File: config.mk
export PLATFORM = asap7
export DESIGN_NAME = fifo_wr_ctrl_flat
export DESIGN_NICKNAME = d
export VERILOG_FILES = /design/src/rtl/fifo_wr_ctrl_if.sv /design/src/rtl/fifo_wr_ctrl.sv /design/src/flat_wrapper.sv
export SDC_FILE = /design/constraint.sdc
export NUM_CORES = 1
export LEC_CHECK = 0
export BUFFER_PORTS_ARGS = -buffer_cell BUFx4_ASAP7_75t_R
export CAP_MARGIN = 20
export CORE_AREA = 3 3 11.1 9.7
export CORNER = WC
export DETAILED_ROUTE_END_ITERATION = 8
export DIE_AREA = 0 0 14.1 12.7
export SLEW_MARGIN = 20
export SYNTH_ARGS = -nofsm -noshare
export SYNTH_HDL_FRONTEND = slang
export SYNTH_SLANG_ARGS = --single-unit
File: constraint.sdc
# times in ps, capacitances in fF
create_clock -name wclk -period 550 [get_ports wclk]
set_input_delay 55 -clock wclk [delete_from_list [all_inputs] [get_ports wclk]]
set_output_delay 55 -clock wclk [all_outputs]
set_load 2 [all_outputs]
File: src/rtl/fifo_wr_ctrl_if.sv
// Write-side bundle of the dual-clock FIFO: producer handshake, RAM write
// port, pointer exchange with the read domain and the write-side status flags.
interface fifo_wr_ctrl_if #(
   parameter int unsigned ADDR_W = 3
);

   logic              winc;
   logic              wovf_clr;
   logic [ADDR_W:0]   rptr_gray;
   logic              wen;
   logic [ADDR_W-1:0] waddr;
   logic [ADDR_W:0]   wptr_gray;
   logic              wfull;
   logic              walmost_full;
   logic [ADDR_W:0]   wlevel;
   logic              woverflow;

   // Producer / environment side
   modport master (
      output winc,
      output wovf_clr,
      output rptr_gray,
      input  wen,
      input  waddr,
      input  wptr_gray,
      input  wfull,
      input  walmost_full,
      input  wlevel,
      input  woverflow
   );

   // Write controller side
   modport slave (
      input  winc,
      input  wovf_clr,
      input  rptr_gray,
      output wen,
      output waddr,
      output wptr_gray,
      output wfull,
      output walmost_full,
      output wlevel,
      output woverflow
   );

endinterface

File: src/rtl/fifo_wr_ctrl.sv
// Write-side controller of the dual-clock FIFO. Keeps the binary and Gray
// write pointers, drives the RAM write port, synchronises the read pointer
// into wclk and derives full / almost-full / level / sticky overflow.
module fifo_wr_ctrl #(
   parameter int unsigned ADDR_W      = 3,
   parameter int unsigned AFULL_TH    = 6,
   parameter int unsigned SYNC_STAGES = 2
) (
   input  logic         wclk,
   input  logic         wrst,
   fifo_wr_ctrl_if.slave bus
);

   localparam int unsigned PW = ADDR_W + 1;
   localparam logic [ADDR_W:0] AFULL_LVL = PW'(AFULL_TH);

   // Elaboration-time parameter sanity
   if (ADDR_W < 2) begin : g_bad_addr_w
      $error("fifo_wr_ctrl: ADDR_W must be at least 2");
   end
   if (SYNC_STAGES < 2) begin : g_bad_sync
      $error("fifo_wr_ctrl: SYNC_STAGES must be at least 2");
   end
   if ((AFULL_TH < 1) || (AFULL_TH > (1 << ADDR_W))) begin : g_bad_afull
      $error("fifo_wr_ctrl: AFULL_TH out of range 1..2**ADDR_W");
   end

   logic [ADDR_W:0] wbin_q;
   logic [ADDR_W:0] wptr_gray_q;
   logic            wfull_q;
   logic            walmost_full_q;
   logic [ADDR_W:0] wlevel_q;
   logic            woverflow_q;
   logic [ADDR_W:0] rq_q [SYNC_STAGES];

   logic            wen_int;
   logic [ADDR_W:0] wbin_next;
   logic [ADDR_W:0] wgray_next;
   logic [ADDR_W:0] rq_sync;
   logic [ADDR_W:0] rbin;
   logic [ADDR_W:0] full_ref;
   logic [ADDR_W:0] level_next;

   // Writes are dropped while full; reset forces the RAM port idle at once
   assign wen_int    = bus.winc & ~wfull_q & ~wrst;
   assign wbin_next  = wbin_q + {{ADDR_W{1'b0}}, wen_int};
   assign wgray_next = wbin_next ^ (wbin_next >> 1);
   assign rq_sync    = rq_q[SYNC_STAGES-1];

   // Full when the next write pointer is a whole lap ahead of the read pointer:
   // in Gray form that is the read pointer with its two MSBs inverted.
   assign full_ref   = {~rq_sync[ADDR_W:ADDR_W-1], rq_sync[ADDR_W-2:0]};
   assign level_next = wbin_next - rbin;

   // Gray-to-binary of the synchronised read pointer (XOR prefix from MSB)
   always_comb begin
      rbin = '0;
      for (int i = 0; i <= int'(ADDR_W); i++) begin
         rbin[i] = ^(rq_sync >> i);
      end
   end

   // Read-pointer synchroniser: plain flop chain, no logic between stages
   always_ff @(posedge wclk or posedge wrst) begin
      if (wrst) begin
         for (int s = 0; s < int'(SYNC_STAGES); s++) begin
            rq_q[s] <= '0;
         end
      end else begin
         rq_q[0] <= bus.rptr_gray;
         for (int s = 1; s < int'(SYNC_STAGES); s++) begin
            rq_q[s] <= rq_q[s-1];
         end
      end
   end

   // Write pointer in binary and registered Gray form
   always_ff @(posedge wclk or posedge wrst) begin
      if (wrst) begin
         wbin_q      <= '0;
         wptr_gray_q <= '0;
      end else begin
         wbin_q      <= wbin_next;
         wptr_gray_q <= wgray_next;
      end
   end

   // Status flags, all computed from the post-write pointer so full asserts
   // on the edge that stores the last word
   always_ff @(posedge wclk or posedge wrst) begin
      if (wrst) begin
         wfull_q        <= 1'b0;
         walmost_full_q <= 1'b0;
         wlevel_q       <= '0;
      end else begin
         wfull_q        <= (wgray_next == full_ref);
         walmost_full_q <= (level_next >= AFULL_LVL);
         wlevel_q       <= level_next;
      end
   end

   // Sticky overflow; a new overflow beats a simultaneous clear
   always_ff @(posedge wclk or posedge wrst) begin
      if (wrst) begin
         woverflow_q <= 1'b0;
      end else if (bus.winc & wfull_q) begin
         woverflow_q <= 1'b1;
      end else if (bus.wovf_clr) begin
         woverflow_q <= 1'b0;
      end
   end

   assign bus.wen          = wen_int;
   assign bus.waddr        = wbin_q[ADDR_W-1:0];
   assign bus.wptr_gray    = wptr_gray_q;
   assign bus.wfull        = wfull_q;
   assign bus.walmost_full = walmost_full_q;
   assign bus.wlevel       = wlevel_q;
   assign bus.woverflow    = woverflow_q;

endmodule

File: src/flat_wrapper.sv
// flat-port wrapper written by rule: the top's interface ports become plain ports
module fifo_wr_ctrl_flat 
#(
   parameter int unsigned ADDR_W      = 3,
   parameter int unsigned AFULL_TH    = 6,
   parameter int unsigned SYNC_STAGES = 2
)
  (wclk, wrst, bus_winc, bus_wovf_clr, bus_rptr_gray, bus_wen, bus_waddr, bus_wptr_gray, bus_wfull, bus_walmost_full, bus_wlevel, bus_woverflow);
  fifo_wr_ctrl_if #(.ADDR_W(ADDR_W)) bus_i ();
  input  logic wclk;
  input  logic wrst;
  input wire logic [$bits(bus_i.winc)-1:0] bus_winc;
  input wire logic [$bits(bus_i.wovf_clr)-1:0] bus_wovf_clr;
  input wire logic [$bits(bus_i.rptr_gray)-1:0] bus_rptr_gray;
  output wire logic [$bits(bus_i.wen)-1:0] bus_wen;
  output wire logic [$bits(bus_i.waddr)-1:0] bus_waddr;
  output wire logic [$bits(bus_i.wptr_gray)-1:0] bus_wptr_gray;
  output wire logic [$bits(bus_i.wfull)-1:0] bus_wfull;
  output wire logic [$bits(bus_i.walmost_full)-1:0] bus_walmost_full;
  output wire logic [$bits(bus_i.wlevel)-1:0] bus_wlevel;
  output wire logic [$bits(bus_i.woverflow)-1:0] bus_woverflow;
  assign bus_i.winc = bus_winc;
  assign bus_i.wovf_clr = bus_wovf_clr;
  assign bus_i.rptr_gray = bus_rptr_gray;
  assign bus_wen = bus_i.wen;
  assign bus_waddr = bus_i.waddr;
  assign bus_wptr_gray = bus_i.wptr_gray;
  assign bus_wfull = bus_i.wfull;
  assign bus_walmost_full = bus_i.walmost_full;
  assign bus_wlevel = bus_i.wlevel;
  assign bus_woverflow = bus_i.woverflow;
  fifo_wr_ctrl #(.ADDR_W(ADDR_W), .AFULL_TH(AFULL_TH), .SYNC_STAGES(SYNC_STAGES)) u_core (.wclk(wclk), .wrst(wrst), .bus(bus_i));
endmodule
Word-level counts from Yosys, hierarchy flattened:

Index checks and enable logic that the tools add are counted.
W data, S select, Z words.

* register bits after elaboration: 23
* input bits: 8

* muxes and demuxes: 2
* magnitude comparators: 1
* reduce and logical (&&, ||, !) cells: 5
* $add $sub $neg: 2
* equality and inequality tests: 1
* bitwise logic cells: 7

Operators by type and width (number)
* $reduce_xor A4 Y1: 4
* $add A4 B1 Y4: 1
* $eq A4 B4 Y1: 1
* $ge A4 B3 Y1 const B: 1
* $sub A4 B4 Y4: 1
* $xor A4 B3 Y4: 1
* $and A1 B1 Y1: 3
* $mux W1: 2
* $not A1 Y1: 2
* $not A2 Y2: 1
* $reduce_bool A2 Y1: 1

Longest topological paths before layout:

Gate-level depths: netlist of run 1.

* word-level depth: 6
* mapped depth: 8
* gate-level depth less buffers: 8

Least setup slack after synthesis of run 1:

No wires, ideal clock.

* kind: input to register
* start: input port wrst
* end: register u_core.walmost_full_q, in the netlist u_core.bus.walmost_full
* library setup time: 35.0 ps
* required time: 515.0 ps
* stages: 7
* setup slack: 0.7 ps
* path buffers: 0
* arrival: 514.3 ps
* path through: INVx1 -> AND3x2 -> XNOR2x2 -> OR2x2 -> FAx1 -> FAx1 -> AO21x1

* word-level cells in the longest chain between the ends: 5

RTL lines
* from (decl): RTL line flat_wrapper.sv:11 `input logic wrst;`
* $not A1 Y1: RTL line fifo_wr_ctrl.sv:45 `assign wen_int = bus.winc & ~wfull_q & ~wrst;`
* $and A1 B1 Y1: RTL line fifo_wr_ctrl.sv:45
* named net bus_wen: RTL line flat_wrapper.sv:15 `output wire logic [$bits(bus_i.wen)-1:0] bus_wen;`
* $add A4 B1 Y4: RTL line fifo_wr_ctrl.sv:46 `assign wbin_next = wbin_q + {{ADDR_W{1'b0}}, wen_int};`
* named net u_core.wbin_next[0]: RTL line fifo_wr_ctrl.sv:37 `logic [ADDR_W:0] wbin_next;`
* $sub A4 B4 Y4: RTL line fifo_wr_ctrl.sv:53 `assign level_next = wbin_next - rbin;`
* named net u_core.level_next[2]: RTL line fifo_wr_ctrl.sv:42 `logic [ADDR_W:0] level_next;`
* $ge A4 B3 Y1: RTL line fifo_wr_ctrl.sv:97 `walmost_full_q <= (level_next >= AFULL_LVL);`
* to (signal assigned): RTL line fifo_wr_ctrl.sv:97
* to (decl): RTL line fifo_wr_ctrl.sv:31 `logic walmost_full_q;`

The timed path passes the listed nets, and every way through them passes these cells.
A chain may end at the register's enable or synchronous reset.

Worst setup path in the final report of run 1:

* start: register u_core.rq_q (netlist bit u_core.rq_sync[3])
* end: register u_core.walmost_full_q, in the netlist u_core.bus.walmost_full

* word-level cells in the longest chain between the ends: 3
* elaborated cells on any way between the ends: 6
* classes of those cells: 1 x add/sub; 1 x order compare; 4 x reduce/logical

RTL lines
* from (decl): RTL line fifo_wr_ctrl.sv:34 `logic [ADDR_W:0] rq_q [SYNC_STAGES];`
* from (signal, indexed assignment): RTL line fifo_wr_ctrl.sv:72 `rq_q[s] <= rq_q[s-1];`
* $reduce_xor A4 Y1: RTL line fifo_wr_ctrl.sv:59 `rbin[i] = ^(rq_sync >> i);`
* $sub A4 B4 Y4 *: RTL line fifo_wr_ctrl.sv:53
* named net u_core.level_next[2]: RTL line fifo_wr_ctrl.sv:42
* $ge A4 B3 Y1 *: RTL line fifo_wr_ctrl.sv:97

Mark *: on every way through the listed nets, which the timed path passes. The rest lies on a longest branch.

==> results.cfg, run 1 <==
[run_status]
status = finished clean

[setup_path]
cp-start-kind = flop
critPathCaptureType = flop
critPathMaxFanout = 2
required_ps = 594
crit_type = flop to flop
worstPathArrival_ps = 569

[logic_synthesis]
ys_ff_latch = 22
syn_area_um2 = 15.2
yosysMostFrequentCell = INVx1
avgSynthCellArea_um2 = 0.166
synthTopCellsByArea = DFFASRHQNx1, XNOR2x2, INVx1
synth_cell_type_count = 25
synth_top_area_share = 0.547
synth_flop_cell = DFFASRHQNx1
yosysTopAreaCell = DFFASRHQNx1
synth_commonest_cells = INVx1, DFFASRHQNx1, XNOR2x2
yosysSeqAreaShare = 0.547
async_reset_ff_frac = 1.00
synthCells = 92
yosys_warnings = 1

[sta]
fin_crit_ps = 525
worst_slack_ps = 25.1
relSlewSlack = 0.528
fmax_mhz = 1910
slew_violations = 0
finalCritPeriodShare = 0.954
hold_viol = 0
tightest_slew_ps = 151
finalSetupViolCount = 0
tns_ps = 0
fin_skew_ps = 7.97
grt_setup_unrepaired = no

[drt]
routedWlPerCell_um = 1.42
routed_wl_um = 264
drt_iter0_drc = 38
antenna_left = 0
drc_errors = 0
drtPass1Iterations = 2
via_count = 890
vias_per_cell = 4.78

[power_and_ir_drop]
seq_power_share = 0.368
peakVddDrop_uv = 2320
switchingPower_w = 0.0000607
netSwitchingFraction = 0.351
clkPwrFrac = 0.083
power.density_nw_per_um2 = 8640
p_int_w = 0.000112
p_comb_frac = 0.549
leakage_nw = 169

[job]
drv_cap = 0

[die]
num_rows = 23
die_w_um = 14.1
die_area_um2 = 179
start_util = 0.305
die_h_um = 12.7
io_pins = 23
core_um2 = 50.0

[clocking]
cts_num_sinks = 22
cts_max_level = 1
cts_tree = built
cts-root-buf = BUFx2
cts_setup_buffers = 0
clk_latency_ps = 69
ctsResizeCount = 0
cts_buffer_depth = 2
clk_pin_slew_ps = 49
cts_made_buffers = 3

[worst_hold_path]
hp-class = input port to flop

[placement]
dpl_worst_slack_ps = 26.2
hpwlAfterDp_um = 226
io_buffers = 22
gp_congestion = 0.488

[layout]
fin_nets = 152
drive_gt1_frac = 0.371
syn_to_final_growth_pct = 31.3
num_antenna_cells = 0

[global_routing]
grt_first_pass_wirelength_um = 411
overflow = 0
grt_pass1_vias = 812
track_usage = 0.0183
grt_max_degree = 24
[worst max-delay path, cell delays in order (launching register included)]
cell         delay (ps)
DFFASRHQNx1         109
XOR2x2               59
XOR2x2               62
XNOR2x2              59
OR2x2                39
FAx1                 41
FAx1                 91
AO21x1               42
[power groups by stage]
stage               Combinational, W   Clock, W  Sequential (W)
floorplan                  0.0000751          0       0.0000604
global placement           0.0000952          0       0.0000645
detailed placement         0.0000964          0       0.0000649
CTS                        0.0000970  0.0000148       0.0000638
global route                0.000101  0.0000160       0.0000646
finish                     0.0000949  0.0000143       0.0000637
[final timing paths]
kind                                        startpoint                                 to  slack (ps)  cells past startpoint
max reg2reg                u_core.rq_sync[3]$_DFF_PP0_  u_core.bus.walmost_full$_DFF_PP0_          25                      7
min in group asynchronous                         wrst         u_core.wbin_q[0]$_DFF_PP0_          63                      3
min reg2reg                   u_core.rq_q[6]$_DFF_PP0_        u_core.rq_sync[2]$_DFF_PP0_          66                      1
max                        u_core.rq_sync[3]$_DFF_PP0_  u_core.bus.walmost_full$_DFF_PP0_          25                      7
max in group asynchronous                         wrst        u_core.rq_sync[0]$_DFF_PP0_         438                      3
min                                   bus_rptr_gray[0]           u_core.rq_q[4]$_DFF_PP0_          18                      2
[routing by layer]
layer	GRT usage	routed length [µm]	vias up
M3	0.0358	128	51
M7	0	0	-
M4	0.0175	42	13
M1	-	-	342
M2	0.0328	86	484
M5	0.00334	7	0
M6	0	0	0
[state kept, by name (all words and copies together) (netlist names)]
signal and flops:
u_core.bus.walmost_full 1, u_core.bus.wfull 1, u_core.bus.wlevel 4, u_core.bus.woverflow 1, u_core.bus.wptr_gray 3, u_core.rq_q 4
u_core.rq_sync 4, u_core.wbin_q 4
[final cells by class]
type | instances | area [µm²]
multi-input cells | 42 | 5.48
fillers | 251 | 30.0
flip-flops and latches | 22 | 8.34
inverters | 24 | 1.05
clock buffers | 3 | 0.219
tie cells | 22 | 0.962
repair buffers | 27 | 2.61
well taps | 46 | 1.34
[layout by cell type, fill, tap and decap left out]
cell	count
NOR2x1	3
AO32x1	1
NAND2x2	1
AO21x1	1
AND5x1	1
AND3x1	2
OR4x1	2
XOR2x2	5
FAx1	2
OA211x2	3
XNOR2x1	3
AND3x2	1
OA21x2	1
TIEHIx1	22
OR2x2	2
AO22x1	1
BUFx2	8
AOI21x1	1
INVx1	24
XNOR2x2	8
OR3x1	2
AND2x2	1
BUFx4	22
OR5x1	1
DFFASRHQNx1	22
[cell families after synthesis]
| group | Yosys count | share of synthesized area |
|---|---|---|
| buf+inv | 27 | 0.0900 |
| compound gates | 8 | 0.0593 |
| simple gates | 16 | 0.102 |
| xor+xnor | 16 | 0.171 |
| flops | 22 | 0.547 |
| fa+ha+maj | 2 | 0.0268 |
| other cells | 1 | 0.00287 |
[stage by stage]
step | power, W | hold slack (ps) | instances | utilization | instance area, µm²
after global routing | 0.000181 | 9.09 | 186 | 0.400 | 20.0
final | 0.000173 | 17.9 | 186 | 0.400 | 20.0
after detailed placement | 0.000161 | 68.2 | 179 | 0.390 | 19.5
after global placement | 0.000160 | 67.4 | 179 | 0.390 | 19.5
after floorplan | 0.000136 | 36.1 | 113 | - | 16.2
after CTS | 0.000176 | 14.7 | 186 | 0.400 | 20.0
[what timing repair did]
item | CTS | global route
hold endpoints to repair | 4 | 0
hold buffers | 4 | 0
endpoints found under the setup margin | 0 | 0
Note: power is estimated with default switching activity, not from simulation.
==> run 2, diff against run 1 <==
BUFFER_PORTS_ARGS = default   (was -buffer_cell BUFx4_ASAP7_75t_R)
DONT_BUFFER_PORTS = 1   (was default)
==> run 2 against run 1 <==
Against the previous run:
- utilization down 2.4 points
- non-clock buffer count is 10 lower
- fmax rose by 0.15%
- flip-flop and latch count is the same
- register-to-register slack about the same
- wire length increased by 1.5%
- first-iteration DRC count grew 11%
- global-route usage hardly changed
- highest routed layer unchanged
==> results.cfg, run 2 (synthesized netlist as in run 1, its figures left out) <==
[die]
die_area_um2 = 179
num_rows = 23
start_util = 0.305
die_h_um = 12.7
die_w_um = 14.1
core_um2 = 50.0
io_pins = 23

[clocking]
cts_made_buffers = 3
cts_setup_buffers = 0
cts_buffer_depth = 2
clk_latency_ps = 70
cts_num_sinks = 22
clk_pin_slew_ps = 52
cts_tree = built
cts-root-buf = BUFx2
cts_max_level = 1

[setup_path]
worst_r2r_startpoint = u_core.rq_sync[3]$_DFF_PP0_
timing.reg2reg.setup_slack_ps = 26
crit_path_cell_trace = XOR2x2 -> XOR2x2 -> XNOR2x2 -> OR2x2 -> FAx1 -> FAx1 -> AO21x1
critPathCaptureType = flop
crit_type = flop to flop
r2r_end = u_core.bus.walmost_full$_DFF_PP0_
worstPathArrival_ps = 569
max_stage_delay_ps = 110
critical_path_buf_inv_count = 0
cp-start-kind = flop
rr_worst_depth = 7
slowest_stage = DFFASRHQNx1
critPathMaxFanout = 2
cp_top_family = XOR/XNOR gates
required_ps = 595

[sta]
fin_crit_ps = 524
worst_slack_ps = 25.9
hold_viol = 0
fmax_mhz = 1910
hold_ws_ps = 14.0
tightest_slew_ps = 149
finalSetupViolCount = 0
relSlewSlack = 0.536
grt_setup_unrepaired = no
tns_ps = 0
fin_skew_ps = 7.23
slew_violations = 0
finalCritPeriodShare = 0.953

[drt]
routed_wl_um = 268
drtPass1Iterations = 2
via_count = 860
wl_m3_um = 121
drt_iter0_drc = 42
m2_length_um = 94
drc_errors = 0
antenna_left = 0
routedWlPerCell_um = 1.51
vias_per_cell = 4.86
wl_m4_um = 39

[layout]
fin_nets = 142
fin_area_um2 = 18.8
final_cell_mix = INVx1, DFFASRHQNx1, TIEHIx1
num_antenna_cells = 0
syn_to_final_growth_pct = 23.4
final_common_cell = INVx1
drive_gt1_frac = 0.328

[power_and_ir_drop]
clkPwrFrac = 0.123
switchingPower_w = 0.0000585
power.density_nw_per_um2 = 8490
leakage_nw = 144
netSwitchingFraction = 0.366
p_int_w = 0.000101
p_comb_frac = 0.489
peakVddDrop_uv = 2480
seq_power_share = 0.388

[global_routing]
track_usage = 0.0186
grt_first_pass_wirelength_um = 412
overflow = 0
grt_pass1_vias = 795
grt_max_degree = 24

[placement]
dpl_worst_slack_ps = 30.7
place_area_um2 = 17.4
hpwlAfterDp_um = 220
io_buffers = 0
gp_congestion = 0.471

[worst_hold_path]
hp-class = input port to flop
holdPathStages = 3
min_delay_worst_endpoint = u_core.bus.woverflow$_DFFE_PP0P_
holdCritStartpoint = bus_wovf_clr

[job]
drv_cap = 0

[run_status]
status = finished clean
## run 2: final cells by class
type | count | area, µm²
tie | 22 | 0.962
multi-input combinational | 42 | 5.48
timing repair buffer | 17 | 1.24
fill | 249 | 31.2
inverter | 24 | 1.05
tap | 46 | 1.34
clock buffer | 4 | 0.394
sequential | 22 | 8.34
## run 2: worst max-delay path by stage
stage | cells past startpoint | endpoint | from | slack (ps)
after global routing | 7 | u_core.bus.walmost_full$_DFF_PP0_ | u_core.rq_sync[3]$_DFF_PP0_ | 8
after floorplan | 7 | u_core.bus.walmost_full$_DFF_PP0_ | wrst | 0.7
after CTS | 7 | u_core.bus.walmost_full$_DFF_PP0_ | u_core.rq_sync[3]$_DFF_PP0_ | 24
final | 7 | u_core.bus.walmost_full$_DFF_PP0_ | u_core.rq_sync[3]$_DFF_PP0_ | 26
after detailed placement | 7 | u_core.bus.walmost_full$_DFF_PP0_ | u_core.rq_sync[3]$_DFF_PP0_ | 31
after global placement | 7 | u_core.bus.walmost_full$_DFF_PP0_ | u_core.rq_sync[2]$_DFF_PP0_ | 41
## run 2: power groups by stage
stage	logic (W)	registers [W]	clock network, W
3_3_place_gp	0.0000775	0.0000630	0
2_1_floorplan	0.0000751	0.0000604	0
3_5_place_dp	0.0000783	0.0000630	0
6_report	0.0000781	0.0000620	0.0000196
4_1_cts	0.0000796	0.0000620	0.0000203
5_1_grt	0.0000835	0.0000631	0.0000215
## run 2: tightest hold or removal path, stage by stage
cell and delay (ps):
INVx1 4, AO22x1 28, BUFx2 28
## run 2: per-layer routing
metal / vias up / share of wire / GRT usage
M1: 324 / - / -
M2: 472 / 0.35 / 0.0367
M3: 47 / 0.45 / 0.0320
M4: 17 / 0.15 / 0.0175
M5: 0 / 0.049 / 0.00601
M6: 0 / 0 / 0
M7: - / 0 / 0
## run 2: per-stage QoR
stage	power (W)	std cells	util
3_5_place_dp	0.000141	159	0.348
3_3_place_gp	0.000140	159	0.348
4_1_cts	0.000162	173	0.371
5_1_grt	0.000168	177	0.376
2_1_floorplan	0.000136	113	-
6_report	0.000160	177	0.376
## run 2: what timing repair did
item	in CTS	in global routing
resized for setup	0	0
hold endpoints to repair	5	4
hold buffers	10	4
==> run 3, diff against run 2 <==
CORE_AREA = 1.2 1.2 9.3 7.9   (was 3 3 11.1 9.7)
DIE_AREA = 0 0 10.5 9.1   (was 0 0 14.1 12.7)
==> run 3 against run 2 <==
Against the previous run:
- clock skew decreased by 1.2 ps
- global-route usage increased by 1.2 points
- first-iteration DRC count decreased by 88%
- sequential power increased by 3%
- cell count increased by 1.1%
- design area decreased by 0.23%
==> results.cfg, run 3 (synthesized netlist as in run 1, its figures left out) <==
[power_and_ir_drop]
p_comb_frac = 0.498
switchingPower_w = 0.0000579
peakVddDrop_uv = 1550
clkPwrFrac = 0.092
netSwitchingFraction = 0.373
p_int_w = 0.0000974
seq_power_share = 0.410
leakage_nw = 141
power.density_nw_per_um2 = 8280

[layout]
fin_util = 0.360
regArea_um2 = 8.34
fin_nets = 143
drive_gt1_frac = 0.328
syn_to_final_growth_pct = 23.2
final_cell_mix = INVx1, DFFASRHQNx1, TIEHIx1
final_common_cell = INVx1
multi_input_area_um2 = 5.48
num_antenna_cells = 0
fillers = 238

[setup_path]
crit_type = flop to flop
critPathMaxFanout = 2
required_ps = 594
worstPathArrival_ps = 569
crit_path_cell_trace = XOR2x2 -> XOR2x2 -> XNOR2x2 -> OR2x2 -> FAx1 -> FAx1 -> BUFx2
rr_worst_depth = 7
critPathCaptureType = flop
max_stage_delay_ps = 110
critical_path_cell_count = 7
r2r_end = u_core.bus.wlevel[2]$_DFF_PP0_
slowest_stage = DFFASRHQNx1
worst_r2r_startpoint = u_core.rq_sync[2]$_DFF_PP0_
cp_top_family = XOR/XNOR gates
critical_path_buf_inv_count = 1
cp-start-kind = flop
cp-endpoint = u_core.bus.wlevel[2]$_DFF_PP0_
timing.reg2reg.setup_slack_ps = 25
crit_start = u_core.rq_sync[2]$_DFF_PP0_

[die]
num_rows = 24
core_um2 = 52.1
die_h_um = 9.10
die_area_um2 = 95.6
die_w_um = 10.5
start_util = 0.292
io_pins = 23

[sta]
grt_setup_unrepaired = no
hold_ws_ps = 13.7
fmax_mhz = 1900
tns_ps = 0
worst_slack_ps = 25.0
tightest_slew_ps = 147
hold_viol = 0
fin_crit_ps = 525
fin_skew_ps = 6.04
finalSetupViolCount = 0
finalCritPeriodShare = 0.955
relSlewSlack = 0.541
slew_violations = 0

[drt]
drc_errors = 0
drt_iter0_drc = 5
wl_m4_um = 18
m2_length_um = 80
drtPass1Iterations = 2
via_count = 853
routed_wl_um = 229
routedWlPerCell_um = 1.28
wl_m3_um = 121
antenna_left = 0
vias_per_cell = 4.77

[placement]
io_buffers = 0
gp_congestion = 0.492
hpwlAfterDp_um = 175
dpl_worst_slack_ps = 21.3

[clocking]
clk_pin_slew_ps = 53
cts_max_level = 1
cts-root-buf = BUFx2
ctsResizeCount = 0
cts_tree = built
cts_made_buffers = 3
cts_buffer_depth = 2
clk_latency_ps = 68
cts_num_sinks = 22

[global_routing]
grt_first_pass_wirelength_um = 376
overflow = 0
track_usage = 0.0310
grt_pass1_vias = 811
grt_max_degree = 24

[worst_hold_path]
hp-class = input port to async pin

[job]
drv_cap = 0

[run_status]
status = finished clean
-- run 3: cell types whose count changed in the layout (fill, tap and decap cells not counted) --
cell	previous run	this run
BUFx8	1	0
BUFx2	20	21
-- run 3: worst min path at each step --
stage                           from                           endpoint  slack (ps)  cells after the start
finish                          wrst  u_core.bus.wptr_gray[2]$_DFF_PP0_          14                      2
global route            bus_wovf_clr   u_core.bus.woverflow$_DFFE_PP0P_          11                      3
CTS                 bus_rptr_gray[0]           u_core.rq_q[4]$_DFF_PP0_           2                      2
detailed placement  bus_rptr_gray[2]           u_core.rq_q[6]$_DFF_PP0_          36                      0
global placement    bus_rptr_gray[0]           u_core.rq_q[4]$_DFF_PP0_          36                      0
floorplan           bus_rptr_gray[0]           u_core.rq_q[4]$_DFF_PP0_          36                      0
-- run 3: timing repair --
item                                    in CTS  in global routing
setup buffers                                0                  2
endpoints found under the hold margin        5                  4
endpoints found under the setup margin       0                  1
hold buffers                                10                  4
-- run 3: layout make-up --
type / instances / area share
Timing Repair Buffer: 18 / 0.0699
Multi-Input combinational cell: 42 / 0.292
Inverter: 24 / 0.0559
Tap cell: 48 / 0.0746
Sequential cell: 22 / 0.444
Clock buffer: 3 / 0.0117
Tie cell: 22 / 0.0513
-- run 3: metal layers --
layer,global-route usage,vias to the layer above,share of wire
M1,-,324,-
M2,0.0587,470,0.35
M3,0.0662,45,0.53
M4,0.0184,14,0.079
M5,0.00644,0,0.039
M6,0,0,0
M7,0,-,0
-- run 3: power by group through the flow --
stage                     combinational, W  clock (W)  sequential [W]
after floorplan                  0.0000751          0       0.0000604
after global placement           0.0000732          0       0.0000645
after detailed placement         0.0000743          0       0.0000648
after CTS                        0.0000759  0.0000152       0.0000637
after global routing             0.0000821  0.0000162       0.0000647
final                            0.0000774  0.0000143       0.0000637
-- run 3: metrics by stage --
stage	std cells	cell area, µm²	power [W]
final	179	18.8	0.000155
after detailed placement	160	17.4	0.000139
after floorplan	113	16.2	0.000136
after global routing	179	18.8	0.000163
after CTS	173	18.3	0.000155
after global placement	160	17.4	0.000138
